File: config.mk
export PLATFORM = ihp-sg13g2
export DESIGN_NAME = fetch_stage_flat
export DESIGN_NICKNAME = d
export VERILOG_FILES = /design/src/rtl/fetch_if.sv /design/src/rtl/fetch_stage.sv /design/src/flat_wrapper.sv
export SDC_FILE = /design/constraint.sdc
export NUM_CORES = 1
export LEC_CHECK = 0
export ABC_AREA = 1
export BUFFER_PORTS_ARGS = -buffer_cell sg13g2_buf_1
export CORE_MARGIN = 35
export CORE_UTILIZATION = 41
export DETAILED_ROUTE_END_ITERATION = 10
export PLACE_DENSITY_LB_ADDON = 0.1
export SETUP_SLACK_MARGIN = 0.4
export SYNTH_ARGS = -nofsm -noshare
export SYNTH_HDL_FRONTEND = slang
export SYNTH_SLANG_ARGS = --single-unit
File: constraint.sdc
create_clock -name clk -period 4.8 [get_ports clk]
set_input_delay 0.72 -clock clk [delete_from_list [all_inputs] [get_ports clk]]
set_output_delay 0.72 -clock clk [all_outputs]
set_load 0.05 [all_outputs]
File: src/rtl/fetch_if.sv
// ============================================================================
// Module  : fetch_if
// Purpose : Fetch-stage handshake bundle: decode controls, IM port, IF/ID regs.
// Revision: 1.0 - initial release
// ============================================================================
`default_nettype none

interface fetch_if;
  logic        stall;
  logic        redirect;
  logic [31:0] redirectTarget;
  logic        halt;
  logic [31:0] instr;
  logic [31:0] pc;
  logic        IMreadEn;
  logic [31:0] IF_ID_instr;
  logic [31:0] IF_ID_pcPlus4;
  logic        IF_ID_valid;
  logic        halted;
  logic        fetchFault;

  modport master (
    input  stall, redirect, redirectTarget, halt, instr,
    output pc, IMreadEn, IF_ID_instr, IF_ID_pcPlus4, IF_ID_valid, halted, fetchFault
  );

  modport slave (
    output stall, redirect, redirectTarget, halt, instr,
    input  pc, IMreadEn, IF_ID_instr, IF_ID_pcPlus4, IF_ID_valid, halted, fetchFault
  );
endinterface

`default_nettype wire

File: src/rtl/fetch_stage.sv
// ============================================================================
// Module  : fetch_stage
// Purpose : MIPS instruction fetch with stall, redirect/squash, halt and
//           out-of-range fetch fault, feeding the IF/ID pipeline register.
// Revision: 1.0 - initial release
// ============================================================================
`default_nettype none

module fetch_stage #(
  parameter logic [31:0] RESET_PC = 32'h0000_0000,
  parameter int          IM_BYTES = 512
) (
  input  wire logic clk,
  input  wire logic rst,
  fetch_if.master   fetch
);

  localparam logic [31:0] C_IM_LIMIT = 32'(IM_BYTES);

  typedef enum logic [1:0] {
    S_BOOT = 2'd0,
    S_RUN  = 2'd1,
    S_HALT = 2'd2
  } state_t;

  state_t      r_state;
  state_t      w_next_state;
  logic [31:0] r_pc;
  logic [31:0] r_ifid_instr;
  logic [31:0] r_ifid_pcp4;
  logic        r_ifid_valid;
  logic        r_halted;
  logic        r_fault;

  logic [31:0] w_pc_next;
  logic [31:0] w_ifid_instr_next;
  logic [31:0] w_ifid_pcp4_next;
  logic        w_ifid_valid_next;
  logic        w_halted_next;
  logic        w_fault_next;
  logic        w_oor;
  logic [31:0] w_pc_plus4;
  logic        w_unused;

  assign w_oor      = (r_pc >= C_IM_LIMIT);
  assign w_pc_plus4 = r_pc + 32'd4;
  // The low target bits are architecturally meaningless and dropped.
  assign w_unused   = &{1'b0, fetch.redirectTarget[1:0]};

  always_ff @(posedge clk or posedge rst) begin
    if (rst) begin
      r_state      <= S_BOOT;
      r_pc         <= RESET_PC;
      r_ifid_instr <= 32'd0;
      r_ifid_pcp4  <= 32'd0;
      r_ifid_valid <= 1'b0;
      r_halted     <= 1'b0;
      r_fault      <= 1'b0;
    end else begin
      r_state      <= w_next_state;
      r_pc         <= w_pc_next;
      r_ifid_instr <= w_ifid_instr_next;
      r_ifid_pcp4  <= w_ifid_pcp4_next;
      r_ifid_valid <= w_ifid_valid_next;
      r_halted     <= w_halted_next;
      r_fault      <= w_fault_next;
    end
  end

  always_comb begin
    w_next_state      = r_state;
    w_pc_next         = r_pc;
    w_ifid_instr_next = r_ifid_instr;
    w_ifid_pcp4_next  = r_ifid_pcp4;
    w_ifid_valid_next = r_ifid_valid;
    w_halted_next     = r_halted;
    w_fault_next      = r_fault;

    case (r_state)
      S_BOOT: begin
        w_next_state      = S_RUN;
        w_ifid_instr_next = 32'd0;
        w_ifid_pcp4_next  = 32'd0;
        w_ifid_valid_next = 1'b0;
      end
      S_RUN: begin
        if (w_oor || fetch.halt) begin
          w_next_state      = S_HALT;
          w_halted_next     = 1'b1;
          w_fault_next      = w_oor;
          w_ifid_instr_next = 32'd0;
          w_ifid_pcp4_next  = 32'd0;
          w_ifid_valid_next = 1'b0;
        end else if (fetch.stall) begin
          // Hold everything; decode re-issues any pending redirect later.
          w_pc_next = r_pc;
        end else if (fetch.redirect) begin
          w_pc_next         = {fetch.redirectTarget[31:2], 2'b00};
          w_ifid_instr_next = 32'd0;
          w_ifid_pcp4_next  = 32'd0;
          w_ifid_valid_next = 1'b0;
        end else begin
          w_pc_next         = w_pc_plus4;
          w_ifid_instr_next = fetch.instr;
          w_ifid_pcp4_next  = w_pc_plus4;
          w_ifid_valid_next = 1'b1;
        end
      end
      S_HALT: begin
        w_ifid_instr_next = 32'd0;
        w_ifid_pcp4_next  = 32'd0;
        w_ifid_valid_next = 1'b0;
        w_halted_next     = 1'b1;
      end
      default: begin
        w_next_state = S_HALT;
      end
    endcase
  end

  assign fetch.pc            = r_pc;
  assign fetch.IMreadEn      = (r_state == S_RUN) && !w_oor;
  assign fetch.IF_ID_instr   = r_ifid_instr;
  assign fetch.IF_ID_pcPlus4 = r_ifid_pcp4;
  assign fetch.IF_ID_valid   = r_ifid_valid;
  assign fetch.halted        = r_halted;
  assign fetch.fetchFault    = r_fault;

endmodule

`default_nettype wire

File: src/flat_wrapper.sv
// flat-port wrapper written by rule: the top's interface ports become plain ports
module fetch_stage_flat 
#(
  parameter logic [31:0] RESET_PC = 32'h0000_0000,
  parameter int          IM_BYTES = 512
)
  (clk, rst, fetch_stall, fetch_redirect, fetch_redirectTarget, fetch_halt, fetch_instr, fetch_pc, fetch_IMreadEn, fetch_IF_ID_instr, fetch_IF_ID_pcPlus4, fetch_IF_ID_valid, fetch_halted, fetch_fetchFault);
  fetch_if fetch_i ();
  input  wire logic clk;
  input  wire logic rst;
  input wire logic [$bits(fetch_i.stall)-1:0] fetch_stall;
  input wire logic [$bits(fetch_i.redirect)-1:0] fetch_redirect;
  input wire logic [$bits(fetch_i.redirectTarget)-1:0] fetch_redirectTarget;
  input wire logic [$bits(fetch_i.halt)-1:0] fetch_halt;
  input wire logic [$bits(fetch_i.instr)-1:0] fetch_instr;
  output wire logic [$bits(fetch_i.pc)-1:0] fetch_pc;
  output wire logic [$bits(fetch_i.IMreadEn)-1:0] fetch_IMreadEn;
  output wire logic [$bits(fetch_i.IF_ID_instr)-1:0] fetch_IF_ID_instr;
  output wire logic [$bits(fetch_i.IF_ID_pcPlus4)-1:0] fetch_IF_ID_pcPlus4;
  output wire logic [$bits(fetch_i.IF_ID_valid)-1:0] fetch_IF_ID_valid;
  output wire logic [$bits(fetch_i.halted)-1:0] fetch_halted;
  output wire logic [$bits(fetch_i.fetchFault)-1:0] fetch_fetchFault;
  assign fetch_i.stall = fetch_stall;
  assign fetch_i.redirect = fetch_redirect;
  assign fetch_i.redirectTarget = fetch_redirectTarget;
  assign fetch_i.halt = fetch_halt;
  assign fetch_i.instr = fetch_instr;
  assign fetch_pc = fetch_i.pc;
  assign fetch_IMreadEn = fetch_i.IMreadEn;
  assign fetch_IF_ID_instr = fetch_i.IF_ID_instr;
  assign fetch_IF_ID_pcPlus4 = fetch_i.IF_ID_pcPlus4;
  assign fetch_IF_ID_valid = fetch_i.IF_ID_valid;
  assign fetch_halted = fetch_i.halted;
  assign fetch_fetchFault = fetch_i.fetchFault;
  fetch_stage #(.RESET_PC(RESET_PC), .IM_BYTES(IM_BYTES)) u_core (.clk(clk), .rst(rst), .fetch(fetch_i));
endmodule
# Word level (Yosys, flattened, before mapping)
# Index checks and enable logic that the tools add are counted.
# totals
inputBits,69
rom_bits,0
ff_bits,101
mem_count,0
word_cells,45
mem_bits_rw,0
latch_bits,0
# op_classes
bitwise,3
n_div,0
n_mul,0
reduce_logical,12
n_shift,0
add_sub_neg,1
eq_ne,4
n_mux,17
magnitude_cmp,1
# op_table
cell,n
$mux 32,7
$pmux 32 s2,2
$add 32x3->32 const B,1
$ge 32x10->1 const B,1
$reduce_and 2->1,4
$pmux 2 s3,1
$mux 1,4
$pmux 1 s2,2
$reduce_bool 2->1,2
$ne 3x2->1 const B,1
$not 1->1,3
$reduce_and 3->1,1
$eq 2x1->1 const B,1
$eq 2x2->1 const B,1
$logic_not 2->1,1
$mux 2,1
$ne 2x1->1 const B,1
$reduce_or 2->1,1
$logic_and 1x1->1,1
$logic_not 1->1,1
$logic_or 1x1->1,1

# Logic depth before layout (Yosys ltp)
# Gate-level depths: netlist of the first run.
# depth
ltp_word,5
depth_mapped,13
ltp_nobuf,13

# Least setup slack after synthesis of the first run
# No wires, ideal clock.
# synth_path
kind,reg2out
from,register u_core.r_pc[27] (netlist: u_core.fetch.pc[27])
to,output fetch_IMreadEn
stages_incl_launch_ff,8
slack_ns,2.880
arrival_time_ns,1.200
path_buffers,0
path_cell_list,dfrbpq_1 inv_1 nand4_1 nor4_1 nand4_1 nor2_1 inv_1 nor2b_1
# synth_between
elab_chain_len,3
# synth_lines
element,line_no,text
"start, declared",fetch_stage.sv:28,logic [31:0] r_pc;
"start signal, assigned",fetch_stage.sv:61,r_pc <= w_pc_next;
$ge 32x10->1,fetch_stage.sv:45,assign w_oor = (r_pc >= C_IM_LIMIT);
$logic_not 1->1,fetch_stage.sv:122,assign fetch.IMreadEn = (r_state == S_RUN) && !w_oor;
$logic_and 1x1->1,fetch_stage.sv:122,
"end, declared",flat_wrapper.sv:17,output wire logic [$bits(fetch_i.IMreadEn)-1:0] fetch_IMreadEn;
# No other way between the ends.

# Final worst setup path of the first run
# layout_path
from,register u_core.r_pc[27] (netlist: u_core.fetch.pc[27])
to,register u_core.r_ifid_instr[2] (netlist: u_core.fetch.IF_ID_instr[2])
# layout_between
elab_chain_len,4
word_cells_on_any_way,6
# layout_lines
element,line_no,text
$ge 32x10->1 (*),fetch_stage.sv:45,
$logic_or 1x1->1 (*),fetch_stage.sv:87,if (w_oor || fetch.halt) begin
$mux 32 or $ne 3x2->1 (tied branches),n/a,
$pmux 32 s2 or $reduce_and 2->1 (tied branches),n/a,
"end signal, assigned",fetch_stage.sv:62,r_ifid_instr <= w_ifid_instr_next;
"end, declared",fetch_stage.sv:29,logic [31:0] r_ifid_instr;
# Mark *: on every way between the ends. The rest lies on a longest branch, timed or not.
# A chain may end at the register's enable or synchronous reset.

==> impl_metrics.toml, run 1 <==
[cts]
tritoncts = "built"
cts-root-buf = "buf_4"
cts_buffers = 17
cts-htree-levels = 4
cts_buffer_depth = 2
postCtsSetupRepairBufs = 0
clkTransAtPathRegs_ns = 0.03
cts_hold_buf = 0
clkLatencyLatePin_ns = 0.33
clock_sinks = 75
cts_resized = 0

[yosys]
syn_area_mm2 = 0.00649
syn_area_per_cell_um2 = 15.0
ys_ff_latch = 75
yosysWarningCount = 1
yosysTopAreaCellShare_pct = 56.6
yosysTopAreaCell = "dfrbpq_1"
ys_seq_area_share_pct = 56.6
synth_area_leaders = "dfrbpq_1 57%, o21ai_1 8.0%, nand2_1 7.9%, inv_1 6.4%, a21oi_1 5.3%"
syn_inst = 434
ys_types = 23

[sta]
timing.slew.headroom_pct = 84.9
finalMaxSlewViolations = 0
clock.fmax_mhz = 406
setup_ws_ns = 2.34
final_hold_viol_count = 0
setup_tns_ns = 0
finalSetupViolations = 0
drv_fanout = 1
finalClockSkew_ns = 0.00487
fin_crit_ns = 2.46
grt_setup_unrepaired = "no"
whs_ns = 0.286
finalCritPeriodShare_pct = 51.3
max_slew.worst_pin.slew_ns = 0.379

[floorplanning]
start_util_pct = 42.7
die_y_um = 196
tapCellCount = 0
dieArea_mm2 = 0.0384
core_area_mm2 = 0.0152
ioPinCount = 169
fp-row-count = 32
die_x_um = 196

[worst_setup_path]
arrival_ns = 2.65
required_ns = 4.99
path_buf_inv = 5
slowest_stage = "nand2_1"
timing.critical_path.mode_cell = "buf_1"
cp_cell_sequence = "inv_1, nand4_1, nor4_1, nand4_1, nor2_1, inv_1, nor2_1, nand2_1, nor2_2, buf_1, buf_1, buf_1, nand2_1, o21ai_1"
criticalPathCategory = "reg2reg"
setup.worst_path.start_class = "register"
crit_path_end_kind = "register"
critPathMaxStageDelay_ns = 0.29
path_max_fanout = 8
cp_top_family = "simple AND/OR/NAND/NOR gates"
r2r_slack_ns = 2.34

[layout]
nets = 678
regArea_mm2 = 0.00367
multi_input_area_mm2 = 0.00209
design_area_mm2 = 0.00805
final.fill_count = 932
area_delta_synth_final_pct = 23.9
drive_above_1_share_pct = 4.08
antennaDiodeCount = 0

[pwr]
p_leak_nw = 474
ir_drop_uv = 3490
finalPower_mw = 1.32
powerDensity_mw_per_mm2 = 164

[global_routing]
first_global_vias = 3501
grt_pass1_wl_mm = 26.8
grt_max_degree = 17
globalRouteTotalUtil_pct = 6.36
grt.overflow.total = 0
antenna_found_initial = 0

[routing]
initialDrtViolationCount = 146
via_per_inst = 5.30
post_drt_wl_per_cell_um = 29.8
drc = 0
firstDrtPassIters = 5
via_count = 3243
wl_metal2_mm = 9.37
wl_metal3_mm = 8.78
dr_wl_metal4_um = 78
drtAntennaViolNets = 0
wl_mm = 18.2

[outcome]
outcome = "complete, but fails checks"
violations = "max-fanout violations"

[placement]
placed_cell_area_mm2 = 0.00763
port_buffers = 140
place.gp.congestion = 0.585
post-dp-hpwl_mm = 15.4
pre_cts_ws_ns = 2.28

[flow_run]
drv_cap = 0

[hold_path]
hp-class = "reg2reg"
-- flip-flops by register name, summed over array words and instances (netlist names) --
register and cells:
u_core.fetch.IF_ID_pcPlus4 8, u_core.r_state 2, u_core.fetch.halted 1, u_core.fetch.IF_ID_instr 32
u_core.fetch.fetchFault 1, u_core.fetch.IF_ID_valid 1, u_core.fetch.pc 30
-- through the flow --
stage	cells	util [%]
finish	612	52.9
detailed placement	590	50.1
CTS	612	52.9
floorplan	459	-
global route	612	52.9
global placement	590	50.1
-- where the power goes --
part	internal (mW)	switching (mW)	total [mW]
logic	0.0159	0.0552	0.0712
registers	0.827	0.00359	0.830
clock network	0.254	0.163	0.418
total	1.10	0.222	1.32
-- final timing paths --
path	from	to	depth (start not counted)
min in group asynchronous	rst	u_core.fetch.pc[25]	2
worst min-delay path	u_core.fetch.halted	u_core.fetch.halted	1
worst min register to register	u_core.fetch.halted	u_core.fetch.halted	1
worst max-delay path	u_core.fetch.pc[27]	u_core.fetch.IF_ID_instr[2]	14
worst max register to register	u_core.fetch.pc[27]	u_core.fetch.IF_ID_instr[2]	14
max in group asynchronous	rst	u_core.fetch.pc[9]	6
-- Yosys cell counts, drive strengths merged --
master  instances
o21ai          57
inv            78
xnor2           1
tielo           1
nand2          72
and2            2
nor2           16
a22oi           2
nor2b           2
dfrbpq         75
nor4            3
nor3           14
nand2b          4
nand3          16
nand3b          1
buf            41
a21oi          38
nand4           9
a21o            2
-- cell usage in the layout, fill, tap and decap left out --
cell type and n:
inv_1 81, and2_1 2, a21oi_1 38, nor2_1 15
nand2_2 1, buf_8 16, nand2_1 71, buf_1 172
nor2_2 1, dfrbpq_1 75, nor3_1 10, o21ai_1 57
xnor2_1 1, nand2b_1 4, buf_4 1, a21o_1 2
tielo 26, nor4_1 3, a22oi_1 2, inv_2 2
nor3_2 4, nor2b_1 2, nand4_1 9, nand3b_1 1
nand3_1 16
-- worst register-to-register path, stage by stage, from the launching register on --
cell      delay, ns
dfrbpq_1       0.20
inv_1          0.09
nand4_1        0.11
nor4_1         0.16
nand4_1        0.17
nor2_1         0.14
inv_1          0.08
nor2_1         0.17
nand2_1        0.29
nor2_2         0.27
buf_1          0.22
buf_1          0.16
buf_1          0.15
nand2_1        0.07
o21ai_1        0.05
-- cells by family after synthesis --
family / Yosys count / share of synthesized area (%)
xor gates and xnor gates: 1 / 0.224
other: 1 / 0.112
and+or+nand+nor: 139 / 17.9
buffers and inverters: 119 / 11.2
AOI/OAI and AO/OA: 99 / 14.0
DFF: 75 / 56.6
-- final cells by class --
class,count,share of cell area (%)
Clock buffer,17,4.87
Clock inverter,5,0.338
Inverter,78,5.32
Multi-Input combinational cell,239,25.9
Sequential cell,75,45.7
Tie cell,26,2.35
Timing Repair Buffer,172,15.5
-- metal layers --
metal / share of wire, % / track usage (%)
Metal4: 0.43 / 0
Metal3: 48 / 11.0
Metal2: 51 / 14.8
Metal5: 0 / 0
Power figures use the tool's default switching activity.
==> inputs of run 2 (changes only) <==
--- a/config.mk
+++ b/config.mk
@@ -5,7 +5,7 @@
 export SDC_FILE = /design/constraint.sdc
 export NUM_CORES = 1
 export LEC_CHECK = 0
-export ABC_AREA = 1
+export ABC_AREA = 0
 export BUFFER_PORTS_ARGS = -buffer_cell sg13g2_buf_1
 export CORE_MARGIN = 35
 export CORE_UTILIZATION = 41
==> constraint.sdc (replaced) <==
create_clock -name clk -period 2.25 [get_ports clk]
set_input_delay 0.3375 -clock clk [delete_from_list [all_inputs] [get_ports clk]]
set_output_delay 0.3375 -clock clk [all_outputs]
set_load 0.05 [all_outputs]
==> run 2 against run 1 <==
Compared with the run above:
- the run still ends with max-fanout violations unresolved
- combinational power grew to 4.1 times the previous value
- clock skew is 0.0012 ns higher
- sequential power is 130% higher
- via count is 19% lower
- first-iteration DRC count is 59% lower
- clock power is 110% higher
- core utilization is 0.69 points higher
- area after synthesis is 7.7% lower
- die area is 5.0% lower
- setup slack worse by 1.8 ns
- worst hold slack worse by 0.10 ns
==> impl_metrics.toml, run 2 <==
[hold_path]
hold_path.startpoint = "fetch_instr[15]"
whs_endpoint = "u_core.fetch.IF_ID_instr[15]"
hp-class = "in2reg"
hold_depth = 2

[layout]
drive_above_1_share_pct = 5.92
mostFrequentLayoutCell = "buf_1"
nets = 556
area_delta_synth_final_pct = 26.2
largest_register_ffs = 32
layout_common_cells = "167 x buf_1, 75 x dfrbpq_1, 56 x a21o_1"
antennaDiodeCount = 0
design_area_mm2 = 0.00756

[cts]
clkLatencyLatePin_ns = 0.33
tritoncts = "built"
cts-htree-levels = 4
clkTransAtPathRegs_ns = 0.03
cts_buffers = 17
clock_sinks = 75
cts-root-buf = "buf_4"
cts_buffer_depth = 2

[placement]
port_buffers = 140
place.gp.congestion = 0.558
post-dp-hpwl_mm = 13.3
placed_cell_area_mm2 = 0.00710

[outcome]
violations = "max-fanout violations"
outcome = "complete, but fails checks"

[yosys]
yosysTopAreaCell = "dfrbpq_1"
syn_area_mm2 = 0.00599
ys_seq_area_share_pct = 61.3
yosysTopAreaCellShare_pct = 61.3
yosysMostFrequentCell = "dfrbpq_1"
synth_area_leaders = "dfrbpq_1 61%, a21o_1 12%, and2_1 5.3%, buf_1 4.2%, o21ai_1 3.2%"
ys_types = 26
ys_ff_latch = 75
yosys_most_used_dff = "dfrbpq_1"
syn_inst = 307
yosys-top-cells-count = "75 x dfrbpq_1, 56 x a21o_1, 35 x and2_1, 35 x buf_1, 21 x o21ai_1"
yosysWarningCount = 1
syn_area_per_cell_um2 = 19.5

[sta]
drv_fanout = 1
finalSetupViolations = 0
timing.slew.headroom_pct = 89.5
finalCritPeriodShare_pct = 76.2
max_slew.worst_pin.slew_ns = 0.264
fin_crit_ns = 1.71
finalClockSkew_ns = 0.00610
final_hold_viol_count = 0
finalMaxSlewViolations = 0
clock.fmax_mhz = 584
setup_tns_ns = 0
grt_setup_unrepaired = "yes"

[floorplanning]
fp-row-count = 31
ioPinCount = 169
die_y_um = 191
start_util_pct = 42.5
tapCellCount = 0
dieArea_mm2 = 0.0365
die_x_um = 191
core_area_mm2 = 0.0141

[routing]
post_drt_wl_per_cell_um = 32.2
dr_wl_metal4_um = 327
drtAntennaViolNets = 0
initialDrtViolationCount = 60
firstDrtPassIters = 4
drc = 0
wl_metal2_mm = 7.97
via_count = 2633
via_per_inst = 5.37
wl_metal3_mm = 7.49
wl_mm = 15.8

[worst_setup_path]
startpoint = "u_core.fetch.pc[9]"
setup.worst_path.start_class = "register"
r2r_end = "u_core.fetch.pc[16]"
arrival_ns = 1.93
r2r_slack_ns = 0.54
required_ns = 2.46
crit_path_end_kind = "register"
criticalPathCategory = "reg2reg"
rr_worst_depth = 8
r2r_start = "u_core.fetch.pc[9]"
path_max_fanout = 8

[global_routing]
busiest_layer = "Metal2"
use_metal4_pct = 0.119
first_global_vias = 2957
grt.overflow.total = 0
antenna_found_initial = 0
grt.metal3_usage_pct = 9.93
grt_pass1_wl_mm = 22.5
globalRouteTotalUtil_pct = 5.79
grt_max_degree = 17
use_metal2_pct = 13.5

[pwr]
powerDensity_mw_per_mm2 = 405
finalPower_mw = 3.06
ir_drop_uv = 4480
p_leak_nw = 445

[flow_run]
drv_cap = 0
-- run 2: changes by cell type after synthesis, moves of 6 or more --
cell,delta
nand3_1,-11
nor3_1,-9
nand2_1,-52
and2_1,+33
a21oi_1,-31
nand4_1,-6
a21o_1,+54
buf_1,-6
o21ai_1,-36
nand2b_1,+6
nor2_1,-13
inv_1,-68
-- run 2: repair_timing --
action | in CTS | in global routing
cloned | 0 | 0
setup endpoints to repair | 1 | 34
gates resized for setup | 0 | 3
setup buffers | 2 | 1
pin swaps | 1 | 2
hold buffers | 0 | 0
-- run 2: kinds of logic after synthesis --
logic type                count (synthesis)  share of synthesized area, %
xor gates and xnor gates                  7                          1.69
buffers and inverters                    48                          6.69
other                                     1                         0.121
and+or+nand+nor                          89                          13.6
AOI/OAI and AO/OA                        87                          16.6
DFF                                      75                          61.3
-- run 2: metal layers --
metal / vias up / part of all wire, %
Metal3: 21 / 47
Metal4: 0 / 2.1
Metal2: 1198 / 50
Metal1: 1414 / -
Metal5: - / 0
-- run 2: worst max-delay path by stage --
stage | end | cells past startpoint
4_1_cts | fetch_IMreadEn | 5
5_1_grt | u_core.fetch.pc[11] | 8
2_1_floorplan | u_core.fetch.IF_ID_instr[0] | 1
3_3_place_gp | u_core.fetch.IF_ID_instr[28] | 7
3_5_place_dp | u_core.fetch.IF_ID_instr[26] | 7
6_report | u_core.fetch.pc[16] | 8
-- run 2: per-stage QoR --
stage	worst slack [ns]	util [%]	hold WS [ns]	std cells
final	0.536	53.6	0.184	490
after global routing	0.399	53.6	0.150	490
after CTS	0.432	53.4	0.168	489
after detailed placement	0.445	50.3	0.274	465
after global placement	0.487	50.3	0.270	465
after floorplan	0.400	-	0.283	332
-- run 2: report_power, final --
part	total [mW]	switching, mW	internal [mW]
Clock	0.892	0.350	0.542
Combinational	0.293	0.211	0.0815
Sequential	1.88	0.0258	1.85
Total	3.06	0.587	2.47
-- run 2: layout make-up --
cell class | instances | area (µm²)
flip-flops and latches | 75 | 3670
clock inverters | 5 | 27.2
multi-input cells | 183 | 1920
inverters | 8 | 43.5
clock buffers | 17 | 392
fillers | 821 | 6550
repair buffers | 176 | 1320
tie cells | 26 | 189
-- run 2: critical path: stages, from the launching register on --
cell,delay [ns]
dfrbpq_1,0.22
nor4_1,0.19
nand4_1,0.20
buf_2,0.14
buf_1,0.07
nor4_1,0.24
and2_2,0.21
buf_1,0.18
a21o_1,0.14
==> inputs of run 3 (changes only) <==
==> constraint.sdc (replaced) <==
create_clock -name clk -period 1.6 [get_ports clk]
set_input_delay 0.24 -clock clk [delete_from_list [all_inputs] [get_ports clk]]
set_output_delay 0.24 -clock clk [all_outputs]
set_load 0.05 [all_outputs]
==> run 3 against run 2 <==
Compared with the run above:
- the run still ends with max-fanout violations unresolved
- die area is the same
- combinational power grew 60%
- flip-flop and latch count is the same
- clock-buffer cell count grew 9
- critical path type is now reg2out
==> impl_metrics.toml, run 3 (synthesized netlist as in run 2, its figures left out) <==
[outcome]
outcome = "complete, but fails checks"
violations = "max-fanout violations"

[floorplanning]
ioPinCount = 169
start_util_pct = 42.5
die_x_um = 191
dieArea_mm2 = 0.0365
fp-row-count = 31
tapCellCount = 0
die_y_um = 191
core_area_mm2 = 0.0141

[layout]
largest_register_ffs = 32
layout_common_cells = "174 x buf_1, 56 x a21o_1, 53 x dfrbpq_1"
fin_util_pct = 59.4
nets = 579
mostFrequentLayoutCell = "buf_1"
antennaDiodeCount = 0
drive_above_1_share_pct = 17.2
area_delta_synth_final_pct = 40.0

[global_routing]
globalRouteTotalUtil_pct = 5.82
antenna_found_initial = 0
first_global_vias = 3006
grt.overflow.total = 0
grt_max_degree = 17
grt_pass1_wl_mm = 22.8

[hold_path]
hold_path.startpoint = "fetch_redirectTarget[21]"
hold_depth = 3
hp-class = "in2reg"
whs_endpoint = "u_core.fetch.pc[21]"

[worst_setup_path]
arrival_ns = 1.22
slowest_stage = "dfrbpq_2"
r2r_end = "u_core.fetch.pc[24]"
path_buf_inv = 2
rr_worst_depth = 8
path_max_fanout = 3
criticalPathCategory = "reg2out"
cp_top_family = "simple AND/OR/NAND/NOR gates"
cp_cell_sequence = "nor4_2, nand4_1, buf_2, or2_1, nor2_2, buf_8"
setup.worst_path.start_class = "register"
required_ns = 1.36
crit_path_end_kind = "primary output"
path_depth = 6
r2r_start = "u_core.fetch.pc[10]"
startpoint = "u_core.fetch.pc[10]"
r2r_slack_ns = 0.17
critPathMaxStageDelay_ns = 0.19

[cts]
cts_buffers = 17
tritoncts = "built"
clkTransAtPathRegs_ns = 0.03
clock_sinks = 75
clkLatencyLatePin_ns = 0.33
cts-htree-levels = 4
cts_buffer_depth = 2
cts-root-buf = "buf_4"
cts_hold_buf = 0

[flow_run]
drv_cap = 0

[routing]
wl_mm = 16.2
drtAntennaViolNets = 0
dr_wl_metal4_um = 139
post_drt_wl_per_cell_um = 31.1
via_count = 2703
wl_metal3_mm = 7.67
via_per_inst = 5.18
highest_layer = "Metal4"
firstDrtPassIters = 4
initialDrtViolationCount = 90
drc = 0
wl_metal2_mm = 8.43

[sta]
finalCritPeriodShare_pct = 91.5
grt_setup_unrepaired = "yes"
final_hold_viol_count = 0
fin_crit_ns = 1.46
finalSetupViolations = 0
clock.fmax_mhz = 683
drv_fanout = 1
finalClockSkew_ns = 0.00493
finalMaxSlewViolations = 0
max_slew.worst_pin.slew_ns = 0.257
timing.slew.headroom_pct = 89.8
setup_tns_ns = 0

[pwr]
p_leak_nw = 416
ir_drop_uv = 6630
finalPower_mw = 4.47
powerDensity_mw_per_mm2 = 533

[placement]
port_buffers = 140
place.gp.congestion = 0.560
post-dp-hpwl_mm = 13.4
-- run 3: worst register-to-register path, stage by stage, from the launching register on --
cell	delay [ns]
dfrbpq_2	0.19
nor4_2	0.15
nand4_1	0.15
buf_2	0.11
buf_1	0.08
nor4_1	0.22
and2_2	0.18
buf_2	0.13
a21o_1	0.12
-- run 3: final cells by class --
class / instances / area (µm²)
tie: 26 / 189
clock inverter: 5 / 27.2
sequential: 75 / 3710
clock buffer: 26 / 457
inverter: 8 / 45.4
fill: 766 / 5730
multi-input combinational: 183 / 2010
timing repair buffer: 199 / 1950
-- run 3: how the worst max path moves through the flow --
| stage | end | slack, ns |
|---|---|---|
| 5_1_grt | fetch_IMreadEn | 0.03 |
| 3_5_place_dp | u_core.fetch.IF_ID_instr[19] | 0.06 |
| 3_3_place_gp | u_core.fetch.IF_ID_instr[22] | 0.09 |
| 4_1_cts | fetch_IMreadEn | 0.09 |
| 2_1_floorplan | u_core.fetch.IF_ID_instr[10] | 0.20 |
| 6_report | fetch_IMreadEn | 0.14 |
-- run 3: per-stage QoR --
| step | instance area [µm²] | worst slack, ns | hold WS (ns) | instances |
|---|---|---|---|---|
| finish | 8390 | 0.135 | 0.0868 | 522 |
| global route | 8390 | 0.0318 | 0.0626 | 522 |
| CTS | 8060 | 0.0919 | 0.0756 | 513 |
| detailed placement | 7220 | 0.0604 | 0.275 | 470 |
| global placement | 7200 | 0.0854 | 0.270 | 468 |
| floorplan | 6260 | 0.203 | 0.283 | 332 |
-- run 3: repair_timing --
item                                    4_1_cts  5_1_grt
pin swaps                                     8       32
endpoints found under the setup margin       75       76
gates resized for setup                      44       24
setup buffers                                12        9
-- run 3: metal layers --
| metal | up-vias | global-route usage (%) |
|---|---|---|
| Metal1 | 1475 | - |
| Metal2 | 1206 | 13.4 |
| Metal3 | 22 | 10.2 |
| Metal4 | 0 | 0 |
| Metal5 | - | 0 |
-- run 3: power breakdown --
group / switching (mW) / internal, mW / total, mW
Clock: 0.528 / 0.825 / 1.35
Combinational: 0.308 / 0.161 / 0.469
Sequential: 0.0389 / 2.61 / 2.65
Total: 0.875 / 3.60 / 4.47
